`config.mk`:
```
export PLATFORM = asap7
export DESIGN_NAME = cond_pipe_controller
export DESIGN_NICKNAME = d
export VERILOG_FILES = /design/src/rtl/ctrl_pkg.sv /design/src/rtl/cond_unit.sv /design/src/rtl/pipe_reg.sv /design/src/rtl/cond_pipe_controller.sv
export SDC_FILE = /design/constraint.sdc
export NUM_CORES = 1
export LEC_CHECK = 0
export BUFFER_PORTS_ARGS = -buffer_cell BUFx4_ASAP7_75t_R
export CELL_PAD_IN_SITES_DETAIL_PLACEMENT = 0
export CELL_PAD_IN_SITES_GLOBAL_PLACEMENT = 1
export CORE_ASPECT_RATIO = 1.25
export CORE_MARGIN = 1.5
export CORE_UTILIZATION = 43
export CORNER = WC
export CTS_BUF_LIST = BUFx4_ASAP7_75t_R BUFx8_ASAP7_75t_R
export DETAILED_ROUTE_END_ITERATION = 10
export PLACE_DENSITY_LB_ADDON = 0.1
export SLEW_MARGIN = 10
export SYNTH_ARGS = -nofsm -noshare
export SYNTH_HDL_FRONTEND = slang
export SYNTH_HIERARCHICAL = 1
export SYNTH_MINIMUM_KEEP_SIZE = 0
export SYNTH_SLANG_ARGS = --single-unit
```
`constraint.sdc`:
```
# times in ps, capacitances in fF
create_clock -name clk -period 640 [get_ports clk]
set_input_delay 64 -clock clk [delete_from_list [all_inputs] [get_ports clk]]
set_output_delay 64 -clock clk [all_outputs]
set_load 10 [all_outputs]
```
`src/rtl/ctrl_pkg.sv`:
```
// Shared encodings for the pipelined ARM-subset controller: opcodes, ALU
// commands, condition codes, flag bit positions and pipeline control bundles.
package ctrl_pkg;

  localparam logic [1:0] OP_DP  = 2'b00;
  localparam logic [1:0] OP_MEM = 2'b01;
  localparam logic [1:0] OP_BR  = 2'b10;

  localparam logic [3:0] CMD_AND = 4'b0000;
  localparam logic [3:0] CMD_EOR = 4'b0001;
  localparam logic [3:0] CMD_SUB = 4'b0010;
  localparam logic [3:0] CMD_RSB = 4'b0011;
  localparam logic [3:0] CMD_ADD = 4'b0100;
  localparam logic [3:0] CMD_ADC = 4'b0101;
  localparam logic [3:0] CMD_SBC = 4'b0110;
  localparam logic [3:0] CMD_RSC = 4'b0111;
  localparam logic [3:0] CMD_TST = 4'b1000;
  localparam logic [3:0] CMD_TEQ = 4'b1001;
  localparam logic [3:0] CMD_CMP = 4'b1010;
  localparam logic [3:0] CMD_CMN = 4'b1011;
  localparam logic [3:0] CMD_ORR = 4'b1100;
  localparam logic [3:0] CMD_MOV = 4'b1101;

  typedef enum logic [3:0] {
    CC_EQ, CC_NE, CC_CS, CC_CC, CC_MI, CC_PL, CC_VS, CC_VC,
    CC_HI, CC_LS, CC_GE, CC_LT, CC_GT, CC_LE, CC_AL, CC_NV
  } cond_e;

  localparam int FLAG_N = 3;
  localparam int FLAG_Z = 2;
  localparam int FLAG_C = 1;
  localparam int FLAG_V = 0;

  typedef struct packed {
    logic [3:0] cond;
    logic       reg_write;
    logic       mem_write;
    logic       mem_to_reg;
    logic       branch;
    logic       pc_src;
    logic [1:0] alu_src;
    logic [3:0] alu_ctrl;
    logic       shift;
    logic [1:0] flag_write;
  } ectrl_t;

  typedef struct packed {
    logic reg_write;
    logic mem_write;
    logic mem_to_reg;
    logic pc_src;
  } mctrl_t;

  typedef struct packed {
    logic reg_write;
    logic mem_to_reg;
    logic pc_src;
  } wctrl_t;

endpackage

```
`src/rtl/cond_unit.sv`:
```
// Combinational condition-code check of a 4-bit cond field against NZCV.
module cond_unit
  import ctrl_pkg::*;
(
  input  logic [3:0] cond,
  input  logic [3:0] flags,
  output logic       cond_ex
);

  logic n, z, c, v;
  assign n = flags[FLAG_N];
  assign z = flags[FLAG_Z];
  assign c = flags[FLAG_C];
  assign v = flags[FLAG_V];

  always_comb begin
    cond_ex = 1'b0;
    case (cond_e'(cond))
      CC_EQ: cond_ex = z;
      CC_NE: cond_ex = ~z;
      CC_CS: cond_ex = c;
      CC_CC: cond_ex = ~c;
      CC_MI: cond_ex = n;
      CC_PL: cond_ex = ~n;
      CC_VS: cond_ex = v;
      CC_VC: cond_ex = ~v;
      CC_HI: cond_ex = c & ~z;
      CC_LS: cond_ex = ~c | z;
      CC_GE: cond_ex = (n == v);
      CC_LT: cond_ex = (n != v);
      CC_GT: cond_ex = ~z & (n == v);
      CC_LE: cond_ex = z | (n != v);
      CC_AL: cond_ex = 1'b1;
      CC_NV: cond_ex = 1'b0;
      default: cond_ex = 1'b0;
    endcase
  end

endmodule

```
`src/rtl/pipe_reg.sv`:
```
// Generic pipeline register: async active-high reset, sync clear that
// overrides the load enable.
module pipe_reg #(
  parameter int W = 1
) (
  input  logic         clk,
  input  logic         reset,
  input  logic         en,
  input  logic         clr,
  input  logic [W-1:0] d,
  output logic [W-1:0] q
);

  always_ff @(posedge clk or posedge reset) begin
    if (reset)    q <= '0;
    else if (clr) q <= '0;
    else if (en)  q <= d;
  end

endmodule

```
`src/rtl/cond_pipe_controller.sv`:
```
// Pipelined controller: decodes InstrD, carries controls through E, M1..Mn, W
// and owns the architectural NZCV register.
module cond_pipe_controller
  import ctrl_pkg::*;
#(
  parameter int MEM_STAGES = 1,
  parameter int ALUCTRL_W  = 4
) (
  input  logic                 clk,
  input  logic                 reset,
  input  logic [31:0]          InstrD,
  input  logic [3:0]           ALUFlagsE,
  input  logic                 FlushE,
  input  logic                 StallE,
  output logic [1:0]           ImmSrcD,
  output logic [1:0]           RegSrcD,
  output logic [1:0]           ALUSrcE,
  output logic [ALUCTRL_W-1:0] ALUControlE,
  output logic                 ShiftE,
  output logic                 MemtoRegE,
  output logic                 BranchTakenE,
  output logic                 CondExE,
  output logic                 MemWriteM,
  output logic                 RegWriteM,
  output logic                 PCSrcW,
  output logic                 RegWriteW,
  output logic                 MemtoRegW,
  output logic [3:0]           FlagsQ
);

  logic [1:0] op;
  logic [5:0] funct;
  logic [3:0] rd, cmd;
  logic       is_cmp;
  ectrl_t     de_d, de_q;
  mctrl_t     m_in;
  mctrl_t [MEM_STAGES-1:0] m_q;
  wctrl_t     w_d, w_q;
  logic [3:0] flags_d, flags_q;
  logic       e_adv;
  logic       unused_instr;

  assign op     = InstrD[27:26];
  assign funct  = InstrD[25:20];
  assign rd     = InstrD[15:12];
  assign cmd    = funct[4:1];
  assign is_cmp = (cmd[3:2] == 2'b10);
  assign unused_instr = ^{InstrD[19:16], InstrD[11:0]};

  always_comb begin
    de_d      = '0;
    de_d.cond = InstrD[31:28];
    ImmSrcD   = 2'b00;
    RegSrcD   = 2'b00;
    case (op)
      OP_DP: begin
        if (funct == 6'b010010 && rd == 4'hF) begin
          de_d.branch   = 1'b1;
          de_d.alu_ctrl = CMD_MOV;
        end else begin
          de_d.reg_write = ~is_cmp;
          de_d.pc_src    = ~is_cmp & (rd == 4'hF);
          de_d.alu_src   = 2'b10;
          de_d.shift     = funct[5];
          case (cmd)
            CMD_TST: de_d.alu_ctrl = CMD_AND;
            CMD_TEQ: de_d.alu_ctrl = CMD_EOR;
            CMD_CMP: de_d.alu_ctrl = CMD_SUB;
            CMD_CMN: de_d.alu_ctrl = CMD_ADD;
            default: de_d.alu_ctrl = cmd;
          endcase
          // bit1 updates NZ, bit0 updates CV
          if (cmd == CMD_CMP || cmd == CMD_CMN)      de_d.flag_write = 2'b11;
          else if (cmd == CMD_TST || cmd == CMD_TEQ) de_d.flag_write = 2'b10;
          else if (funct[0])
            de_d.flag_write = (cmd >= CMD_SUB && cmd <= CMD_RSC) ? 2'b11 : 2'b10;
        end
      end
      OP_MEM: begin
        de_d.reg_write  = funct[0];
        de_d.mem_to_reg = funct[0];
        de_d.mem_write  = ~funct[0];
        de_d.alu_ctrl   = funct[3] ? CMD_ADD : CMD_SUB;
        de_d.alu_src    = 2'b01;
        ImmSrcD         = 2'b01;
        RegSrcD         = 2'b10;
      end
      OP_BR: begin
        de_d.branch    = 1'b1;
        de_d.reg_write = funct[4];
        de_d.alu_ctrl  = CMD_ADD;
        de_d.alu_src   = 2'b01;
        ImmSrcD        = 2'b10;
        RegSrcD        = 2'b11;
      end
      default: ;
    endcase
  end

  pipe_reg #(.W($bits(ectrl_t))) u_de (
    .clk(clk), .reset(reset), .en(~StallE), .clr(FlushE), .d(de_d), .q(de_q)
  );

  cond_unit u_cond (.cond(de_q.cond), .flags(flags_q), .cond_ex(CondExE));

  assign ALUSrcE      = de_q.alu_src;
  assign ALUControlE  = ALUCTRL_W'(de_q.alu_ctrl);
  assign ShiftE       = de_q.shift;
  assign MemtoRegE    = de_q.mem_to_reg;
  assign BranchTakenE = de_q.branch & CondExE;

  // A held E instruction commits (flags and M entry) only on the edge it leaves E.
  assign e_adv = CondExE & ~StallE;

  always_comb begin
    flags_d = flags_q;
    if (e_adv & de_q.flag_write[1]) flags_d[3:2] = ALUFlagsE[3:2];
    if (e_adv & de_q.flag_write[0]) flags_d[1:0] = ALUFlagsE[1:0];
  end

  pipe_reg #(.W(4)) u_flags (
    .clk(clk), .reset(reset), .en(1'b1), .clr(1'b0), .d(flags_d), .q(flags_q)
  );
  assign FlagsQ = flags_q;

  always_comb begin
    m_in            = '0;
    m_in.reg_write  = de_q.reg_write & e_adv;
    m_in.mem_write  = de_q.mem_write & e_adv;
    m_in.pc_src     = de_q.pc_src & e_adv;
    m_in.mem_to_reg = de_q.mem_to_reg & ~StallE;
  end

  for (genvar i = 0; i < MEM_STAGES; i++) begin : g_m
    if (i == 0) begin : g_first
      pipe_reg #(.W($bits(mctrl_t))) u_m (
        .clk(clk), .reset(reset), .en(1'b1), .clr(1'b0), .d(m_in), .q(m_q[0])
      );
    end else begin : g_next
      pipe_reg #(.W($bits(mctrl_t))) u_m (
        .clk(clk), .reset(reset), .en(1'b1), .clr(1'b0), .d(m_q[i-1]), .q(m_q[i])
      );
    end
  end

  assign MemWriteM = m_q[MEM_STAGES-1].mem_write;
  assign RegWriteM = m_q[MEM_STAGES-1].reg_write;

  always_comb begin
    w_d            = '0;
    w_d.reg_write  = m_q[MEM_STAGES-1].reg_write;
    w_d.mem_to_reg = m_q[MEM_STAGES-1].mem_to_reg;
    w_d.pc_src     = m_q[MEM_STAGES-1].pc_src;
  end

  pipe_reg #(.W($bits(wctrl_t))) u_w (
    .clk(clk), .reset(reset), .en(1'b1), .clr(1'b0), .d(w_d), .q(w_q)
  );

  assign RegWriteW = w_q.reg_write;
  assign MemtoRegW = w_q.mem_to_reg;
  assign PCSrcW    = w_q.pc_src;

endmodule

```
**Yosys cells after proc, flatten, opt, wreduce, memory -nomap -nowiden**

Index checks and enable logic that the tools add are counted.

- Output and inout port bits: 23
- Logic and storage cells: 82
- Bits in registers: 29
- Input port bits: 40

- Multiplexer cells: 22
- Reduce and logical (&&, ||, !) cells: 6
- Eq/ne operators: 27
- Bitwise gates (word level): 20
- Order comparisons: 2

Operators by type and width:

| operator | number |
|---|---|
| $eq 4x4->1 const B | 13 |
| $mux 18 | 2 |
| $pmux 6 s3 | 1 |
| $eq 4x3->1 const B | 4 |
| $pmux 1 s16 | 1 |
| $pmux 4 s4 | 1 |
| $mux 3 | 4 |
| $and 1x1->1 | 11 |
| $eq 4x2->1 const B | 2 |
| $mux 2 | 4 |
| $pmux 2 s2 | 2 |
| $not 1->1 | 7 |
| $eq 6x5->1 const B | 1 |
| $eq 2x2->1 const B | 2 |
| $eq 4x1->1 const B | 1 |
| $ge 4x2->1 const B | 1 |
| $le 4x3->1 const B | 1 |
| $logic_not 4->1 | 1 |
| $mux 1 | 4 |
| $mux 4 | 1 |
| $pmux 1 s3 | 1 |
| $eq 2x1->1 const B | 1 |
| $logic_and 1x1->1 | 2 |
| $logic_not 2->1 | 1 |
| other kinds (6) | 8 |

**Logic depth before layout (Yosys ltp)**

Gate-level depths: netlist (run 1).

- Word-level depth: 10
- Mapped depth: 12
- Mapped depth without buffers: 11

**Cells and area by module**

The synthesis (run 1) kept the hierarchy.

Modules (own cells, without submodules):

| module | instances | cells an instance | area each (um^2) | seq. area each (um^2) |
|---|---|---|---|---|
| pipe_reg at u_de | 1 | 98 | 14.084 | 6.823 |
| pipe_reg at g_m[0].g_first.u_m ... | 2 | 23 | 3.091 | 1.516 |
| cond_pipe_controller | 1 | 61 | 5.497 | 0.000 |
| cond_unit | 1 | 35 | 3.587 | 0.000 |
| pipe_reg at u_w | 1 | 17 | 2.231 | 1.137 |

**Worst setup path before layout (run 1)**

OpenSTA, ideal clock, no wires.

- Path type: register to register
- From: register u_flags.q[3]
- To: register u_flags.q[0]
- Library setup time: 35.4 ps
- Clock period less this slack: 654.9 ps
- Cell stages (with the launch flop): 12
- Required time: 604.6 ps
- Arrival time: 619.5 ps
- Path slack: -14.9 ps
- Path buffers: 0
- Cells stage by stage: DFFASRHQNx1 -> INVx1 -> XNOR2x2 -> AND3x1 -> OAI21x1 -> AND4x1 -> OA31x2 -> AND2x2 -> AND3x1 -> AO21x1 -> NAND2x1 -> AOI21x1

- Longest elaborated chain between the ends: 5
- Elaborated cells on any way between the ends: 8
- Classes of those cells: eq/ne (2); mux (1); bitwise (5)

Ends and longest elaborated chain:

| element | RTL line | RTL |
|---|---|---|
| start: declaration | pipe_reg.sv:11 | `output logic [W-1:0] q` |
| start signal: assignment | pipe_reg.sv:15 | `if (reset) q <= '0;` |
| start signal: assignment | pipe_reg.sv:16 | `else if (clr) q <= '0;` |
| start signal: assignment | pipe_reg.sv:17 | `else if (en) q <= d;` |
| $ne 1x1->1 or $eq 1x1->1 (tied branches) | - |  |
| $or 1x1->1 or $and 1x1->1 (tied branches) | cond_unit.sv:32, cond_unit.sv:31 |  |
| $pmux 1 s16 (*) | cond_unit.sv:18 | `case (cond_e'(cond))` |
| via CondExE | cond_pipe_controller.sv:22 | `output logic CondExE,` |
| $and 1x1->1 (*) | cond_pipe_controller.sv:113 | `assign e_adv = CondExE & ~StallE;` |
| $and 1x1->1 (*) | cond_pipe_controller.sv:118 | `if (e_adv & de_q.flag_write[0]) flags_d[1:0] = ALUFlagsE[1:0];` |

Mark *: on every way through the listed nets, which the timed path passes. The rest lies on a longest branch.
A chain may end at the register's enable or synchronous reset.

**Worst setup path after layout (run 1)**

- From: register u_de.q[17]
- To: output BranchTakenE

- Longest elaborated chain between the ends: 3
- Elaborated cells on any way between the ends: 18
- Classes of those cells: eq/ne (15); mux (1); bitwise (1); reduce/logical (1)

Ends and longest elaborated chain:

| element | RTL line | RTL |
|---|---|---|
| start: declaration | pipe_reg.sv:11 |  |
| start signal: assignment | pipe_reg.sv:15 |  |
| start signal: assignment | pipe_reg.sv:16 |  |
| start signal: assignment | pipe_reg.sv:17 |  |
| $eq 4x4->1, or another cell as far along | cond_unit.sv:18 |  |
| $pmux 1 s16 (*) | cond_unit.sv:18 |  |
| $and 1x1->1 (*) | cond_pipe_controller.sv:110 | `assign BranchTakenE = de_q.branch & CondExE;` |
| end: declaration | cond_pipe_controller.sv:21 | `output logic BranchTakenE,` |

Mark *: on every way between the ends. The rest lies on a longest branch, timed or not.

==> results.md, run 1 <==
* Max Root-Sink Buffers at 2
* Synth unique cells at 34
* Final hold violations at 0
* Worst path required time at 576 ps
* Final period utilization at 0.943
* Port Buffers at 46
* Layer with the highest usage: M3
* #FFs+latches synth at 29
* Most frequent cells in the layout: BUFx4, INVx1, TIEHIx1, NAND2x1, OR2x2
* Final Setup Violations at 0
* Remaining DRCs at 0
* Vias in the first global route at 2109
* Via Count at 2160
* Num ports at between 60 and 70
* Fin nets at around 380
* Worst Path Buf+Inv at 3
* Chip height at 12.6 um
* Commonest non-fill, non-tap cell in the layout: BUFx4
* First-pass GRT wire length at 923 um
* Synthesis-to-layout area growth at 23.8%
* Startpoint Class: flop
* Largest net degree at the start of global routing at 24
* Die area at 134 um^2
* CP max stage delay at 97 ps
* Outcome: complete, no violations
* DP Area at 38.3 um^2
* Worst setup EP type: output port
* Htree depth at 2
* RSZ-0062 raised after global routing: false
* Worst path top cell family by delay: buffers and inverters
* P per Cell Area at 2090 nW/um^2
* Max Freq at 1660 MHz
* Clock slew at reported path FFs at 27 ps
* Post-CTS Resized at 0
* Leakage at ~450 nW
* Dpl hpwl at around 450 um
* Hold-fix buffers, CTS at 0
* GRT M3 Usage at 0.107
* Footprint of the multi-input gates at 16.3 um^2
* Share of cells above drive strength 1 at 0.348
* Num rows at 35
* DR iter-0 viols at 13
* Initial core utilization at 0.439
* Via density per instance at roughly 5.3
* Slowest CP cell: DFFASRHQNx1
* HP Class: input pin to asynchronous set/reset pin
* Worst hold slack at 9.13 ps
* # fillers at ~450
* Num CTS Buffers at 5
* WS Path Type: flop to output port
* Final Cell Area at 39.1 um^2
* GR Util M2 at 0.100
* Post-layout min period at 604 ps
* Antenna diode count at 0
* Die width at roughly 11 um
* Final core occ at 0.543
* Routed Antenna Nets at 0
* Setup TNS at 0 ps
* CTS tree: done
* Slew HR at 0.268
* Critical-path cell list: INVx1 > INVx1 > AND2x2 > AO221x1 > AO211x2 > OA31x2 > AND2x2 > BUFx4
* M4 GRT Util at 0.0234
* Worst-skew pair later-pin latency at 75 ps
* Slew @ Worst Pin at 234 ps
* Max VDD drop at 876 uV
* Sink Count at 29
* Register Area at between 10 and 15 um^2
* Iteration count of the initial detailed-routing pass at 3
* Core footprint at 72.0 um^2
* Max cap viols at 0
* Seq/Total Area, Yosys at 0.348
* Gr ovfl total at 0
* Mapped Area at 31.6 um^2
* Routability Congestion at between 0.5 and 0.6
* Drt total wl at around 540 um
* Synth Instances at 257
* Synth warn at 37
* Crit-path max FO at 6
* Root buf cell: BUFx4
* Worst Path Arrival at 540 ps
* Setup Fix Bufs, Post-CTS at 0
* GRT Overall Usage at 0.0521
* Slew Viols, Final at 0
* Wire length per cell at 1.32 um
* Syn avg cell area at 0.123 um^2
* Clock Skews at 3.71 ps
==> synth_stat cells <==
| cell | instances | area [um^2] |
|---|---|---|
| AO211x2 | 1 | 0.233 |
| XNOR2x2 | 1 | 0.160 |
| BUFx6f | 4 | 0.583 |
| OA211x2 | 4 | 0.467 |
| AOI211x1 | 1 | 0.175 |
| OR2x2 | 32 | 2.80 |
| OAI21x1 | 3 | 0.350 |
| AND4x1 | 3 | 0.306 |
| INVx2 | 3 | 0.175 |
| AND4x2 | 1 | 0.117 |
| TIEHIx1 | 5 | 0.219 |
| AND2x2 | 10 | 0.875 |
| BUFx3 | 2 | 0.175 |
| TIELOx1 | 1 | 0.0437 |
| INVx1 | 43 | 1.88 |
| BUFx2 | 4 | 0.292 |
| AND5x1 | 1 | 0.117 |
| AO21x1 | 8 | 0.700 |
| AND2x4 | 1 | 0.146 |
| NAND2x1 | 33 | 2.89 |
| DFFASRHQNx1 | 29 | 11.0 |
| BUFx12f | 3 | 0.787 |
| OA21x2 | 3 | 0.306 |
| OA31x2 | 1 | 0.219 |
| AO221x1 | 2 | 0.292 |
| AO21x2 | 1 | 0.102 |
| NAND2x2 | 2 | 0.292 |
| OR3x1 | 2 | 0.175 |
| OA221x2 | 1 | 0.233 |
| AND3x1 | 16 | 1.40 |
| AOI21x1 | 30 | 3.50 |
| BUFx4f | 1 | 0.117 |
| NOR2x1 | 4 | 0.350 |
| OR5x1 | 1 | 0.117 |
==> worst reg2reg max path: stages, from the launching register on <==
cell and delay [ps]:
DFFASRHQNx1 97, INVx1 43, INVx1 49, OA21x2 51, OAI21x1 25, AND4x1 51
OA31x2 55, AND2x2 50, AND3x1 41, AO21x1 27, NAND2x1 16, AOI21x1 17
==> power by group <==
part	switching (mW)	internal, mW
registers	0.000552	0.0256
clock network	0.0130	0.0172
logic	0.0155	0.00956
total	0.0290	0.0524
==> state kept, by name (all words and copies together) (netlist names) <==
name,cells
u_w/q,3
u_de/q,18
g_m.g_first.u_m/q,4
u_flags/q,4
==> cell families (layout without fill, tap and decap cells) <==
logic type / Yosys count / count (layout) / share of synthesized area
other: 6 / 48 / 0.00831
AOI/OAI and AO/OA: 55 / 55 / 0.208
xor gates and xnor gates: 1 / 1 / 0.00508
and+or+nand+nor: 106 / 106 / 0.303
DFF: 29 / 29 / 0.348
buffers and inverters: 60 / 100 / 0.127
==> final timing paths <==
path	startpoint	end	slack (ps)	cells past startpoint
min in group clk	InstrD[31]	u_de/q[17]	29	3
setup / recovery	u_de/q[17]	BranchTakenE	36	8
hold / removal	reset	u_w/q[2]	9	2
max in group asynchronous	reset	u_de/q[3]	530	2
setup reg to reg	u_de/q[17]	u_flags/q[3]	91	11
hold reg to reg	u_de/q[10]	u_de/q[10]	105	2
==> area by class of cell <==
cell class | instances | area share
clock buffers | 7 | 0.0201
tie cells | 48 | 0.0537
well taps | 70 | 0.0522
multi-input cells | 162 | 0.417
repair buffers | 47 | 0.122
flip-flops and latches | 29 | 0.281
inverters | 46 | 0.0537
==> layer usage <==
metal / wire length, um / share of wire / up-vias
M1: - / - / 919
M2: 192 / 0.36 / 1133
M3: 272 / 0.51 / 84
M4: 44 / 0.082 / 24
M5: 27 / 0.050 / 0
M6: 0 / 0 / 0
M7: 0 / 0 / -
==> through the flow <==
step / worst slack, ps / total power, mW / cells
2_1_floorplan: 15.3 / 0.0478 / 299
3_3_place_gp: 82.9 / 0.0524 / 402
3_5_place_dp: 82.1 / 0.0524 / 402
4_1_cts: 16.2 / 0.0827 / 409
5_1_grt: 11.1 / 0.0856 / 409
6_report: 36.5 / 0.0819 / 409
Power figures use the tool's default switching activity.
==> inputs of run 2 (changes only) <==
--- a/config.mk
+++ b/config.mk
@@ -6,15 +6,13 @@
 export NUM_CORES = 1
 export LEC_CHECK = 0
 export BUFFER_PORTS_ARGS = -buffer_cell BUFx4_ASAP7_75t_R
-export CELL_PAD_IN_SITES_DETAIL_PLACEMENT = 0
-export CELL_PAD_IN_SITES_GLOBAL_PLACEMENT = 1
 export CORE_ASPECT_RATIO = 1.25
 export CORE_MARGIN = 1.5
-export CORE_UTILIZATION = 43
+export CORE_UTILIZATION = 56
 export CORNER = WC
 export CTS_BUF_LIST = BUFx4_ASAP7_75t_R BUFx8_ASAP7_75t_R
 export DETAILED_ROUTE_END_ITERATION = 10
-export PLACE_DENSITY_LB_ADDON = 0.1
+export PLACE_DENSITY_LB_ADDON = 0.12
 export SLEW_MARGIN = 10
 export SYNTH_ARGS = -nofsm -noshare
 export SYNTH_HDL_FRONTEND = slang
==> results.md, run 2 (synthesis results as in run 1) <==
* Initial core utilization at 0.582 (was 0.439)
* Setup ws final at 20.5 ps (was 36.5 ps)
* HP Class: input pin to asynchronous set/reset pin (unchanged)
* Routability Congestion at 0.543 (was 0.527)
* P per Cell Area at 2120 nW/um^2 (was 2090 nW/um^2)
* Slew HR at 0.274 (was 0.268)
* Post-layout min period at 620 ps (was 604 ps)
* Antenna diode count at 0 (unchanged)
* Post-CTS Resized at 0 (unchanged)
* Gr ovfl total at 0 (unchanged)
* Final hold violations at 0 (unchanged)
* Worst-skew pair later-pin latency at 76 ps (was 75 ps)
* Most frequent cells in the layout: BUFx4, INVx1, TIEHIx1, NAND2x1, OR2x2 (unchanged)
* Max Root-Sink Buffers at 2 (unchanged)
* Die area at 111 um^2 (was 134 um^2)
* Worst setup EP type: output port (unchanged)
* Setup Fix Bufs, Post-CTS at 0 (unchanged)
* Htree depth at 2 (unchanged)
* GRT Overall Usage at 0.0627 (was 0.0521)
* Max VDD drop at 590 uV (was 876 uV)
* Hold-fix buffers, CTS at 0 (unchanged)
* Startpoint Class: flop (unchanged)
* Drt total wl at 527 um (was 538 um)
* WS Path Type: flop to output port (unchanged)
* Via Count at 2155 (was 2160)
* Non-filler cells, final at 399 (was 409)
* Crit-path max FO at 10 (was 6)
* Cells after DPL at 392 (was 402)
* Clock Skews at 3.67 ps (was 3.71 ps)
* Worst Path Arrival at 556 ps (was 540 ps)
* Iteration count of the initial detailed-routing pass at 4 (was 3)
* Final Setup Violations at 0 (unchanged)
* CTS tree: done (unchanged)
* DP Area at 38.0 um^2 (was 38.3 um^2)
* Port Buffers at 46 (unchanged)
* Largest net degree at the start of global routing at 23 (was 24)
* Clock slew at reported path FFs at 28 ps (was 27 ps)
* Sink Count at 29 (unchanged)
* Die width at 9.72 um (was 10.7 um)
* Share of cells above drive strength 1 at 0.345 (was 0.348)
* First-pass GRT wire length at 917 um (was 923 um)
* Worst path required time at 576 ps (about the same)
* Biggest register: u_de/q (unchanged)
* Num CTS Buffers at 5 (unchanged)
* Num rows at 30 (was 35)
* Root buf cell: BUFx4 (unchanged)
* Final period utilization at 0.968 (was 0.943)
* Slew Viols, Final at 0 (unchanged)
* Synthesis-to-layout area growth at 22.9% (was 23.8%)
* Core footprint at 54.2 um^2 (was 72.0 um^2)
* Via density per instance at 5.40 (was 5.28)
* Slew @ Worst Pin at 232 ps (was 234 ps)
* Dpl hpwl at 442 um (was 453 um)
* RSZ-0062 raised after global routing: false (unchanged)
* Remaining DRCs at 0 (unchanged)
* Commonest non-fill, non-tap cell in the layout: BUFx4 (unchanged)
* Top Registers: u_de/q: 18 flops, g_m.g_first.u_m/q: 4 flops, u_flags/q: 4 flops (unchanged)
* Max reg flops at 18 (unchanged)
* Dpl ws at 83.2 ps (was 82.1 ps)
* Max Freq at 1610 MHz (was 1660 MHz)
* Max cap viols at 0 (unchanged)
* Num ports at 63 (unchanged)
* Setup TNS at 0 ps (unchanged)
* Routed Antenna Nets at 0 (unchanged)
* Chip height at 11.4 um (was 12.6 um)
* Wire length per cell at 1.32 um (about the same)
* Final Cell Area at 38.8 um^2 (was 39.1 um^2)
* Outcome: complete, no violations (unchanged)
* DR iter-0 viols at 61 (was 13)
* Worst hold slack at 7.98 ps (was 9.13 ps)
* Leakage at 447 nW (was 448 nW)
* Fin nets at 379 (unchanged)
* Vias in the first global route at 2150 (was 2109)
==> run 2: final cells by class <==
type                    instances  area [um^2]
fillers                       314         15.4
well taps                      60         1.75
clock buffers                   7        0.787
flip-flops and latches         29         11.0
multi-input cells             162         16.3
tie cells                      48         2.10
inverters                      46         2.08
repair buffers                 47         4.77
==> run 2: critical path, cell delays in order, from the launching register on <==
cell         delay, ps
DFFASRHQNx1         95
INVx1               67
NAND2x2             25
OA211x2             57
OA221x2             56
AO211x2             39
OA31x2              47
AND2x2              37
BUFx4               54
==> run 2: per-stage QoR <==
| step | utilization | total power, mW |
|---|---|---|
| finish | 0.715 | 0.0821 |
| global route | 0.715 | 0.0856 |
| CTS | 0.715 | 0.0826 |
| detailed placement | 0.701 | 0.0523 |
| global placement | 0.701 | 0.0521 |
| floorplan | - | 0.0478 |
==> run 2: power breakdown <==
part           total, mW  switching [mW]  internal (mW)
Sequential        0.0262        0.000559         0.0256
Combinational     0.0254          0.0155        0.00956
Clock             0.0304          0.0132         0.0172
==> run 2: worst paths after layout <==
check | start | end | slack (ps) | cells after the start
max in group asynchronous | reset | u_de/q[14] | 532 | 2
worst min-delay path | reset | u_w/q[1] | 8 | 2
worst max-delay path | u_de/q[15] | BranchTakenE | 20 | 8
min in group clk | InstrD[29] | u_de/q[15] | 29 | 3
worst min register to register | g_m[0].g_first.u_m/q[0] | u_w/q[0] | 105 | 3
worst max register to register | u_de/q[15] | u_flags/q[1] | 80 | 11
==> run 2: layer usage <==
metal | vias to the layer above | track usage | routed length (um)
M7 | - | 0 | 0
M1 | 919 | - | -
M5 | 0 | 0.0310 | 28
M6 | 0 | 0 | 0
M3 | 91 | 0.131 | 259
M2 | 1119 | 0.114 | 189
M4 | 26 | 0.0304 | 49
==> inputs of run 3 (changes only) <==
--- a/config.mk
+++ b/config.mk
@@ -12,6 +12,7 @@
 export CORNER = WC
 export CTS_BUF_LIST = BUFx4_ASAP7_75t_R BUFx8_ASAP7_75t_R
 export DETAILED_ROUTE_END_ITERATION = 10
+export HOLD_SLACK_MARGIN = 8.0
 export PLACE_DENSITY_LB_ADDON = 0.12
 export SLEW_MARGIN = 10
 export SYNTH_ARGS = -nofsm -noshare
==> results.md, run 3 (synthesis results as in run 1) <==
* Clock Skews at 3.61 ps (was 3.67 ps)
* Post-layout min period at 619 ps (was 620 ps)
* Initial core utilization at 0.582 (unchanged)
* Max VDD drop at 588 uV (was 590 uV)
* Antenna diode count at 0 (unchanged)
* Max reg flops at 18 (unchanged)
* Final period utilization at 0.968 (about the same)
* Htree depth at 2 (unchanged)
* Critical-path cell list: INVx1 > NAND2x2 > OA211x2 > OA221x2 > AO211x2 > OA31x2 > AND2x2 > BUFx4 (unchanged)
* Drt total wl at 527 um (unchanged)
* Largest net degree at the start of global routing at 23 (unchanged)
* Slew @ Worst Pin at 232 ps (about the same)
* HP Class: input pin to flop (was input pin to asynchronous set/reset pin)
* Slew Viols, Final at 0 (unchanged)
* P per Cell Area at 2110 nW/um^2 (was 2120 nW/um^2)
* Biggest register: u_de/q (unchanged)
* Worst-skew pair later-pin latency at 76 ps (about the same)
* WS Path Type: flop to output port (unchanged)
* Combinational Power Share at 0.311 (was 0.310)
* Clock power frac at 0.370 (about the same)
* Total power after layout at 0.0821 mW (about the same)
* GRT Overall Usage at 0.0629 (was 0.0627)
* Setup TNS at 0 ps (unchanged)
* Cells after DPL at 392 (unchanged)
* Sink Count at 29 (unchanged)
* Root buf cell: BUFx4 (unchanged)
* Via Count at 2166 (was 2155)
* Reg power frac at 0.319 (was 0.320)
* M4 Wirelength at 49 um (unchanged)
* Worst path top cell family by delay: compound AO/OA/AOI/OAI gates (unchanged)
* DR iter-0 viols at 66 (was 61)
* Final hold violations at 0 (unchanged)
* Sw Ratio at 0.356 (about the same)
* Die width at 9.72 um (unchanged)
* Worst path required time at 576 ps (about the same)
* Num rows at 30 (unchanged)
* CP max stage delay at 94 ps (was 95 ps)
* Internal at 0.0525 mW (was 0.0524 mW)
* Share of cells above drive strength 1 at 0.347 (was 0.345)
* Routability Congestion at 0.543 (unchanged)
* Final Cell Area at 38.9 um^2 (was 38.8 um^2)
* First-pass GRT wire length at 920 um (was 917 um)
* Slew HR at 0.274 (about the same)
* Commonest non-fill, non-tap cell in the layout: BUFx4 (unchanged)
* Final Setup Violations at 0 (unchanged)
* Worst Path Buf+Inv at 2 (unchanged)
* Iteration count of the initial detailed-routing pass at 4 (unchanged)
* Slowest CP cell: DFFASRHQNx1 (unchanged)
* Max cap viols at 0 (unchanged)
* Via density per instance at 5.42 (was 5.40)
* Num ports at 63 (unchanged)
* Gr ovfl total at 0 (unchanged)
* Leakage at 448 nW (was 447 nW)
* CTS tree: done (unchanged)
* Chip height at 11.4 um (unchanged)
* Startpoint Class: flop (unchanged)
* Worst Path Arrival at 555 ps (was 556 ps)
* Remaining DRCs at 0 (unchanged)
* Fin nets at 380 (was 379)
* Most frequent cells in the layout: BUFx4, INVx1, TIEHIx1, NAND2x1, OR2x2 (unchanged)
* Port Buffers at 46 (unchanged)
* Routed length on M3 at 259 um (unchanged)
* Routed Antenna Nets at 0 (unchanged)
* DP Area at 38.0 um^2 (unchanged)
* Core footprint at 54.2 um^2 (unchanged)
* Worst setup EP type: output port (unchanged)
* Num CTS Buffers at 5 (unchanged)
* Clock slew at reported path FFs at 28 ps (about the same)
* Wl on M2 at 188 um (was 189 um)
* Wire length per cell at 1.32 um (about the same)
* Max Freq at 1610 MHz (about the same)
* Dpl ws at 83.2 ps (unchanged)
* RSZ-0062 raised after global routing: false (unchanged)
* Vias in the first global route at 2156 (was 2150)
* Dpl hpwl at 442 um (unchanged)
* Switching Power at 0.0292 mW (about the same)
* Outcome: complete, no violations (unchanged)
* Top Registers: u_de/q: 18 flops, g_m.g_first.u_m/q: 4 flops, u_flags/q: 4 flops (unchanged)
* Setup ws final at 20.6 ps (was 20.5 ps)
* Crit-path max FO at 10 (unchanged)
* Non-filler cells, final at 400 (was 399)
* Die area at 111 um^2 (unchanged)
* Synthesis-to-layout area growth at 23.1% (was 22.9%)
* DR top layer: M5 (unchanged)
* Max Root-Sink Buffers at 2 (unchanged)
## run 3: cell count changes in the layout (fill, tap and decap cells not counted), sizes merged
cell,change
BUF,+1
## run 3: routing by layer
layer,vias to the layer above,GRT usage
M1,921,-
M2,1131,0.114
M3,88,0.132
M5,0,0.0310
M7,-,0
M4,26,0.0304
M6,0,0
## run 3: power by group through the flow
stage          Combinational, mW  Clock [mW]  Sequential (mW)
2_1_floorplan             0.0210           0           0.0268
3_3_place_gp              0.0252           0           0.0269
3_5_place_dp              0.0254           0           0.0269
4_1_cts                   0.0255      0.0309           0.0262
5_1_grt                   0.0268      0.0326           0.0263
6_report                  0.0255      0.0304           0.0262
## run 3: per-stage QoR
stage,utilization,hold WS [ps]
3_3_place_gp,0.701,91.0
4_1_cts,0.717,26.7
3_5_place_dp,0.701,90.8
6_report,0.717,28.8
5_1_grt,0.717,26.4
2_1_floorplan,-,46.7
## run 3: area by class of cell
class,instances,area [um^2]
tie cells,48,2.10
repair buffers,48,4.84
clock buffers,7,0.787
well taps,60,1.75
flip-flops and latches,29,11.0
multi-input cells,162,16.3
inverters,46,2.08
fillers,312,15.4
## run 3: what timing repair did
item / in CTS / in global routing
setup buffers: 0 / 0
hold buffers: 1 / 0
gates resized for setup: 0 / 0
hold endpoints to repair: 3 / 0
## run 3: path summary, 6_finish.rpt
path / from / end / slack [ps] / cells after the start
worst max-delay path: u_de/q[15] / BranchTakenE / 21 / 8
worst max register to register: u_de/q[15] / u_flags/q[1] / 80 / 11
worst min register to register: g_m[0].g_first.u_m/q[0] / u_w/q[0] / 105 / 3
worst min-delay path: InstrD[29] / u_de/q[15] / 29 / 3
max in group asynchronous: reset / u_de/q[14] / 505 / 3
min in group asynchronous: reset / u_w/q[1] / 34 / 3
## run 3: worst min-delay path: cells and delay by family
| family | cells | cell delay [ps] |
|---|---|---|
| buffers and inverters | 1 | 34 |
| and+or+nand+nor | 1 | 16 |
| AOI/OAI and AO/OA | 1 | 14 |
